### src/rtl/lcd_capture.sv
// lcd_capture: samples strobed RGB888 video, converts it to RGB565 and packs four pixels per 64-bit SDRAM write word.
// Latency: wr_en/wr_data, wr_load and frame_done/frame_err are registered one cycle after the pix_ce cycle that causes them.
// Backpressure: none; the SDRAM write FIFO must absorb at most one wr_en every four cycles.
module lcd_capture #(
    parameter int H_DISP   = 480,
    parameter int V_DISP   = 272,
    parameter bit SYNC_POL = 1'b1
) (
    input  logic        i_clk_50m,
    input  logic        i_rst,
    input  logic        i_pix_ce,
    input  logic        i_vid_vs,
    input  logic        i_vid_hs,
    input  logic        i_vid_de,
    input  logic [23:0] i_vid_rgb,
    input  logic        i_sdram_init_done,
    output logic        o_wr_en,
    output logic [63:0] o_wr_data,
    output logic        o_wr_load,
    output logic        o_frame_done,
    output logic        o_frame_err,
    output logic [7:0]  o_frame_cnt
);

    localparam logic [10:0] LP_H = 11'(H_DISP);
    localparam logic [9:0]  LP_V = 10'(V_DISP);

    typedef enum logic [1:0] {ST_IDLE, ST_SYNC, ST_CAP} state_t;

    state_t      r_state;
    logic        r_vs_prev;
    logic        r_de_prev;
    logic [10:0] r_pix_cnt;
    logic [9:0]  r_line_cnt;
    logic [1:0]  r_pix_idx;
    logic        r_err;
    logic [47:0] r_word;

    // hsync carries no information the capture logic needs
    logic w_unused_hs;
    assign w_unused_hs = i_vid_hs;

    logic        w_fse;
    logic        w_line_end;
    logic        w_pix;
    logic        w_active;
    logic [10:0] w_pc_base;
    logic [9:0]  w_lc_base;
    logic [1:0]  w_idx_base;
    logic        w_err_base;
    logic        w_pix_ok;
    logic [10:0] w_pc_inc;
    logic [9:0]  w_lc_inc;
    logic        w_frame_good;
    logic [15:0] w_565;

    assign w_fse      = i_pix_ce && (i_vid_vs == SYNC_POL) && (r_vs_prev != SYNC_POL);
    assign w_line_end = i_pix_ce && !i_vid_de && r_de_prev;
    assign w_pix      = i_pix_ce && i_vid_de;
    assign w_565      = {i_vid_rgb[23:19], i_vid_rgb[15:10], i_vid_rgb[7:3]};

    // A frame start is processed before a pixel in the same cycle, so the
    // pixel logic works from counters that are already cleared by the FSE.
    assign w_active   = (r_state == ST_CAP) || ((r_state == ST_SYNC) && w_fse);
    assign w_pc_base  = w_fse ? 11'd0 : r_pix_cnt;
    assign w_lc_base  = w_fse ? 10'd0 : r_line_cnt;
    assign w_idx_base = w_fse ? 2'd0  : r_pix_idx;
    assign w_err_base = w_fse ? 1'b0  : r_err;
    assign w_pix_ok   = w_pix && (w_lc_base < LP_V) && (w_pc_base < LP_H);
    assign w_pc_inc   = (w_pc_base == 11'h7FF) ? w_pc_base : w_pc_base + 11'd1;
    assign w_lc_inc   = (r_line_cnt == 10'h3FF) ? r_line_cnt : r_line_cnt + 10'd1;
    assign w_frame_good = (r_line_cnt == LP_V) && !r_err;

    // Capture FSM: init gating, frame sync, pixel packing and geometry check
    always_ff @(posedge i_clk_50m) begin
        o_wr_en      <= 1'b0;
        o_wr_load    <= 1'b0;
        o_frame_done <= 1'b0;
        o_frame_err  <= 1'b0;
        if (i_rst) begin
            r_state     <= ST_IDLE;
            r_vs_prev   <= 1'b0;
            r_de_prev   <= 1'b0;
            r_pix_cnt   <= 11'd0;
            r_line_cnt  <= 10'd0;
            r_pix_idx   <= 2'd0;
            r_err       <= 1'b0;
            r_word      <= 48'd0;
            o_wr_data   <= 64'd0;
            o_frame_cnt <= 8'd0;
        end else begin
            if (i_pix_ce) begin
                r_vs_prev <= i_vid_vs;
                r_de_prev <= i_vid_de;
            end
            if (!i_sdram_init_done) begin
                // losing the SDRAM abandons the frame silently
                r_state <= ST_IDLE;
            end else begin
                if (r_state == ST_IDLE) begin
                    r_state <= ST_SYNC;
                end
                if (w_active) begin
                    r_state    <= ST_CAP;
                    r_pix_cnt  <= w_pc_base;
                    r_line_cnt <= w_lc_base;
                    r_pix_idx  <= w_idx_base;
                    r_err      <= w_err_base;
                    if (w_fse) begin
                        o_wr_load <= 1'b1;
                        if (r_state == ST_CAP) begin
                            if (w_frame_good) begin
                                o_frame_done <= 1'b1;
                                o_frame_cnt  <= o_frame_cnt + 8'd1;
                            end else begin
                                o_frame_err <= 1'b1;
                            end
                        end
                    end
                    if (w_pix) begin
                        r_pix_cnt <= w_pc_inc;
                        if (w_pix_ok) begin
                            r_pix_idx <= w_idx_base + 2'd1;
                            case (w_idx_base)
                                2'd0: r_word[47:32] <= w_565;
                                2'd1: r_word[31:16] <= w_565;
                                2'd2: r_word[15:0]  <= w_565;
                                2'd3: begin
                                    o_wr_en   <= 1'b1;
                                    o_wr_data <= {r_word, w_565};
                                end
                            endcase
                        end else begin
                            // overlong line or surplus line: drop pixel, flag frame
                            r_err <= 1'b1;
                        end
                    end else if (w_line_end && !w_fse) begin
                        // partial word is dropped by resetting the slot index
                        if (r_pix_cnt != LP_H) begin
                            r_err <= 1'b1;
                        end
                        r_pix_cnt  <= 11'd0;
                        r_pix_idx  <= 2'd0;
                        r_line_cnt <= w_lc_inc;
                    end
                end
            end
        end
    end

endmodule

### config.mk
export PLATFORM = asap7
export DESIGN_NAME = lcd_capture
export DESIGN_NICKNAME = d
export VERILOG_FILES = /design/src/rtl/lcd_capture.sv
export SDC_FILE = /design/constraint.sdc
export NUM_CORES = 1
export LEC_CHECK = 0
export BUFFER_PORTS_ARGS = -buffer_cell BUFx2_ASAP7_75t_R
export CAP_MARGIN = 5
export CORE_MARGIN = 1.2
export CORE_UTILIZATION = 35
export CORNER = TC
export CTS_CLUSTER_DIAMETER = 5
export DETAILED_ROUTE_END_ITERATION = 10
export PLACE_DENSITY = 0.55
export SYNTH_ARGS = -nofsm -noshare
export SYNTH_HDL_FRONTEND = slang
export SYNTH_SLANG_ARGS = --single-unit
### constraint.sdc
# times in ps, capacitances in fF
create_clock -name i_clk_50m -period 510 [get_ports i_clk_50m]
set_clock_uncertainty 10 [all_clocks]
set_input_delay 76.5 -clock i_clk_50m [delete_from_list [all_inputs] [get_ports i_clk_50m]]
set_output_delay 76.5 -clock i_clk_50m [all_outputs]
set_load 5 [all_outputs]
Word-level counts from Yosys, hierarchy flattened
Cells that the tools add are included.
{"block": "totals", "register_bits": 152, "inputBits": 31, "word_cells": 92}
{"block": "op_classes", "add_sub_neg": 4, "n_lt_le_gt_ge": 2, "eq_ne": 10, "n_mux": 23, "bitwise_logic": 7, "n_reduce_logical": 29}
{"cell": "11-bit two-way mux", "n": 4}
{"cell": "10-bit two-way mux", "n": 4}
{"cell": "5-bit AND reduction", "n": 5}
{"cell": "2-bit two-way mux", "n": 6}
{"cell": "11-bit by 1-bit adder with 11-bit output, second input constant", "n": 1}
{"cell": "11-bit == test, second input constant", "n": 1}
{"cell": "11-bit by 9-bit less-than comparator with 1-bit output, second input constant", "n": 1}
{"cell": "11-bit by 9-bit inequality test with 1-bit output, second input constant", "n": 1}
{"cell": "10-bit by 1-bit adder with 10-bit output, second input constant", "n": 1}
{"cell": "10-bit == test, second input constant", "n": 1}
{"cell": "10-bit by 9-bit == test with 1-bit output, second input constant", "n": 1}
{"cell": "1-bit logical AND", "n": 10}
{"cell": "10-bit by 9-bit less-than comparator with 1-bit output, second input constant", "n": 1}
{"cell": "5-bit OR reduction", "n": 2}
{"cell": "1-bit two-way mux", "n": 9}
{"cell": "8-bit by 1-bit adder with 8-bit output, second input constant", "n": 1}
{"cell": "1-bit inverter", "n": 7}
{"cell": "2-bit == test, second input constant", "n": 3}
{"cell": "3-bit OR reduction", "n": 2}
{"cell": "2-bit by 1-bit == test with 1-bit output, second input constant", "n": 2}
{"cell": "2-bit zero test", "n": 2}
{"cell": "1-bit zero test", "n": 3}
{"cell": "3-bit inequality test, second input constant", "n": 1}
{"cell": "3-bit AND reduction", "n": 1}
{"cell": "other kinds (5)", "n": 5}

Logic depth before layout (Yosys ltp)
{"block": "depth", "depth_word": 8, "mapped_depth": 9}

Worst setup path after synthesis
Ideal clock, no wire load.
{"block": "synth_path", "path_kind": "input port to flip-flop", "from": "input port i_pix_ce", "to": "register o_frame_cnt[6]", "arrival_time_ps": 323.2, "t_required_ps": 478.6, "setup_slack_ps": 155.3, "stages": 7, "path_cell_list": "BUFx6f > NAND3x1 > OR4x1 > OR5x1 > OR5x1 > OA21x2 > NOR3x2"}
{"block": "synth_via", "elab_chain_cells": 5}
{"item": "start, declared", "line_no": "11", "source": "input logic i_pix_ce,"}
{"item": "1-bit logical AND (*) (2 in a row)", "line_no": "57", "source": "assign w_fse = i_pix_ce && (i_vid_vs == SYNC_POL) && (r_vs_prev != SYNC_POL);"}
{"item": "1-bit logical AND", "line_no": "64", "source": "assign w_active = (r_state == ST_CAP) || ((r_state == ST_SYNC) && w_fse);"}
{"item": "1-bit logical OR", "line_no": "64"}
{"item": "5-bit AND reduction (no line) (*)"}
{"item": "end signal, assigned", "line_no": "114", "source": "o_frame_cnt <= o_frame_cnt + 8'd1;"}
{"item": "end, declared", "line_no": "22", "source": "output logic [7:0] o_frame_cnt"}
Mark *: on every way between the ends. The rest lies on a longest branch, timed or not.
A chain may end at the register's enable or synchronous reset.

Worst setup path after layout
{"block": "layout_path", "from": "register r_vs_prev", "to": "register o_wr_data[57]"}
{"block": "layout_via", "elab_chain_cells": 7, "elab_cells_between_ends": 13, "cone_classes": "2 x order compare; 1 x eq/ne; 3 x mux; 1 x bitwise; 6 x reduce/logical"}
{"item": "start, declared", "line_no": "31", "source": "logic r_vs_prev;"}
{"item": "start signal, assigned", "line_no": "93", "source": "r_vs_prev <= i_vid_vs;"}
{"item": "1-bit inverter (*)", "line_no": "57"}
{"item": "1-bit logical AND (*)", "line_no": "57"}
{"item": "10-bit two-way mux", "line_no": "66", "source": "assign w_lc_base = w_fse ? 10'd0 : r_line_cnt;"}
{"item": "10-bit by 9-bit less-than comparator with 1-bit output", "line_no": "69", "source": "assign w_pix_ok = w_pix && (w_lc_base < LP_V) && (w_pc_base < LP_H);"}
{"item": "1-bit logical AND (2 in a row)", "line_no": "69"}
{"item": "5-bit AND reduction (no line) (*)"}
{"item": "end signal, assigned", "line_no": "130", "source": "o_wr_data <= {r_word, w_565};"}
{"item": "end, declared", "line_no": "18", "source": "output logic [63:0] o_wr_data,"}
Marked as above.

==> results.ini <==
[run_status]
status=finished clean

[logic_synthesis]
yosysTopAreaCellShare_pct=45.3
ys.flop_type=DFFHQNx1
synth-seq-cells=152
netlist_instances=778
syn_area_per_cell_sq_um=0.126
syn_area_sq_um=97.7
yosys.area.top_type=DFFHQNx1
synth.area.top_cells=DFFHQNx1 (45%), OA211x2 (14%), AO21x1 (9.9%), INVx1 (6.9%), BUFx2 (4.3%)
ys.warnings.count=1
seq_area_frac_synth_pct=45.3
synth.distinct_cells=29
async_flop_share_pct=0
syn-num-nets=809

[global_routing]
overflow=0
grt_pass1_wl_microns=3320
globalRouteTotalUtil_pct=7.13
grt_max_degree=56
grt_pass1_vias=6158

[route]
routedWlPerCell_microns=2.20
avgViaCountPerCell=7.18
drc_errors=0
ant_nets=0
vias=7066
top_layer_used=M5
routedLengthm2_microns=945
drt_pre_antenna_iters=4
drtIter0Drc=296
wl_m3_microns=1040
wl_microns=2170
route.m4.wl_microns=129

[clocking]
path_clk_slew_ps=16
clkSinkCount=152
postCtsHoldBufs=0
cts_made_buffers=17
post_cts_resized=0
clk_latency_ps=85
cts-root-buf=BUFx4
tritoncts=built
clk_path_buf_depth=2
cts_setup_buffers=0
htree_levels=4

[job]
drv_cap=0

[critical_path]
worstPathMaxFanout=39
cp_data_required_time_ps=577
worstSetupPathType=flip-flop to flip-flop
cp.arrival_ps=453
cp_slowest_cell=AND4x1
end_kind=flip-flop
worst-r2r-setup-slack_ps=124
reg2reg_depth=6
critPathMaxStageDelay_ps=65
crit_path_start_kind=flip-flop
crit_chain=NAND3x1, AND3x1, AND4x1, NAND2x1, BUFx3, OA211x2

[min_path]
hold_depth=2
hold_class=input port to flip-flop

[final_layout]
design_area_sq_um=112
utilization_pct=40.9
layout_commonest_cell=INVx1
diodes=0
drive_above_1_share_pct=34.5
area_delta_synth_final_pct=14.6
instances_no_fill=984
final_cell_mix=INVx1 (153), DFFHQNx1 (152), OA211x2 (118), AO21x1 (111), BUFx2 (97)
fillCellCount=1370
nNetsFinal=880

[floorplan]
rows=61
boundaryPins=107
initial_utilization_pct=35.7
die_h_microns=19.1
core_area_sq_um=274
die_width_microns=19.1
dieArea_sq_um=365

[timing]
setup_violations=0
fin_crit_ps=386
worst_slack_ps=124
hold_viol_final=0
worstMarginPinSlew_ps=140
rsz0062_at_grt=false
fmax_mhz=2590
fin_hold_ws_ps=8.38
drv_slew=0
fin_tns_setup_ps=0
max-slew-margin-rel_pct=56.3
post-route-period-util_pct=75.6

[power_and_ir_drop]
power_leakage_nw=115
p_per_area_mw_per_mm2=6780
p_total_uw=759
max-vdd-ir-drop_uv=2900

[place]
gp_congestion=0.514
io_buffers=97
dp.cells=952
dp_hpwl_microns=1440
detailedPlace.worstSlack_ps=90.5
dpl_cell_area_sq_um=105

## cells by family after synthesis
kind of cell / synth area share [%]
and+or+nand+nor: 13.8
xor gates and xnor gates: 1.16
DFF: 45.3
buffers and inverters: 11.5
AOI/OAI and AO/OA: 28.2
## power by group
| part | internal, mW | switching (mW) | leakage (nW) |
|---|---|---|---|
| combinational | 0.00677 | 0.0156 | 73.0 |
| clock | 0.225 | 0.156 | 9.19 |
| sequential | 0.355 | 0.000882 | 33.2 |
| total | 0.586 | 0.173 | 115 |
## final timing paths
path,to,startpoint
setup reg to reg,o_wr_data[57],r_vs_prev
hold / removal,r_state[1],i_sdram_init_done
hold reg to reg,r_err,r_err
setup / recovery,o_wr_data[57],r_vs_prev
## cell type report
cell class	instances	area, sq um	area share, %
tap	122	3.56	3.18
clock buffer	22	5.09	4.54
clock inverter	10	1.52	1.35
inverter	155	6.82	6.09
multi-input combinational	411	42.2	37.7
sequential	152	44.3	39.6
timing repair buffer	112	8.50	7.59
## registers in the layout, indices dropped and copies added (netlist names)
| signal | flops |
|---|---|
| o_frame_cnt | 8 |
| o_frame_done | 1 |
| o_frame_err | 1 |
| o_wr_data | 64 |
| o_wr_en | 1 |
| o_wr_load | 1 |
| r_de_prev | 1 |
| r_err | 1 |
| r_line_cnt | 10 |
| r_pix_cnt | 11 |
| r_pix_idx | 2 |
| r_state | 2 |
| r_vs_prev | 1 |
| r_word | 48 |
## worst max-delay path: cells and delay by family (launching register included)
family                 cells  cell delay [ps]
AO/OA/AOI/OAI              1               51
flip-flops                 1               63
buffers and inverters      1               50
AND/OR/NAND/NOR            4              194
## metal layers
layer	up-vias	GRT usage, %
M1	2798	-
M2	3904	17.1
M3	288	14.0
M4	76	2.07
M5	0	1.64
M6	0	0
M7	-	0
## synth_stat cells (all sizes together), types with 4 or more instances
| cell | number |
|---|---|
| OR3 | 19 |
| NAND2 | 27 |
| AO32 | 4 |
| OA21 | 12 |
| INV | 155 |
| XNOR2 | 7 |
| AND4 | 8 |
| AND3 | 22 |
| NOR3 | 5 |
| OR5 | 8 |
| OR4 | 14 |
| OAI21 | 12 |
| NOR2 | 15 |
| OA211 | 118 |
| AOI21 | 5 |
| AND2 | 13 |
| AO21 | 111 |
| BUF | 60 |
| DFFHQN | 152 |
| AND5 | 6 |
No activity file was read; power rests on OpenSTA's default activity.
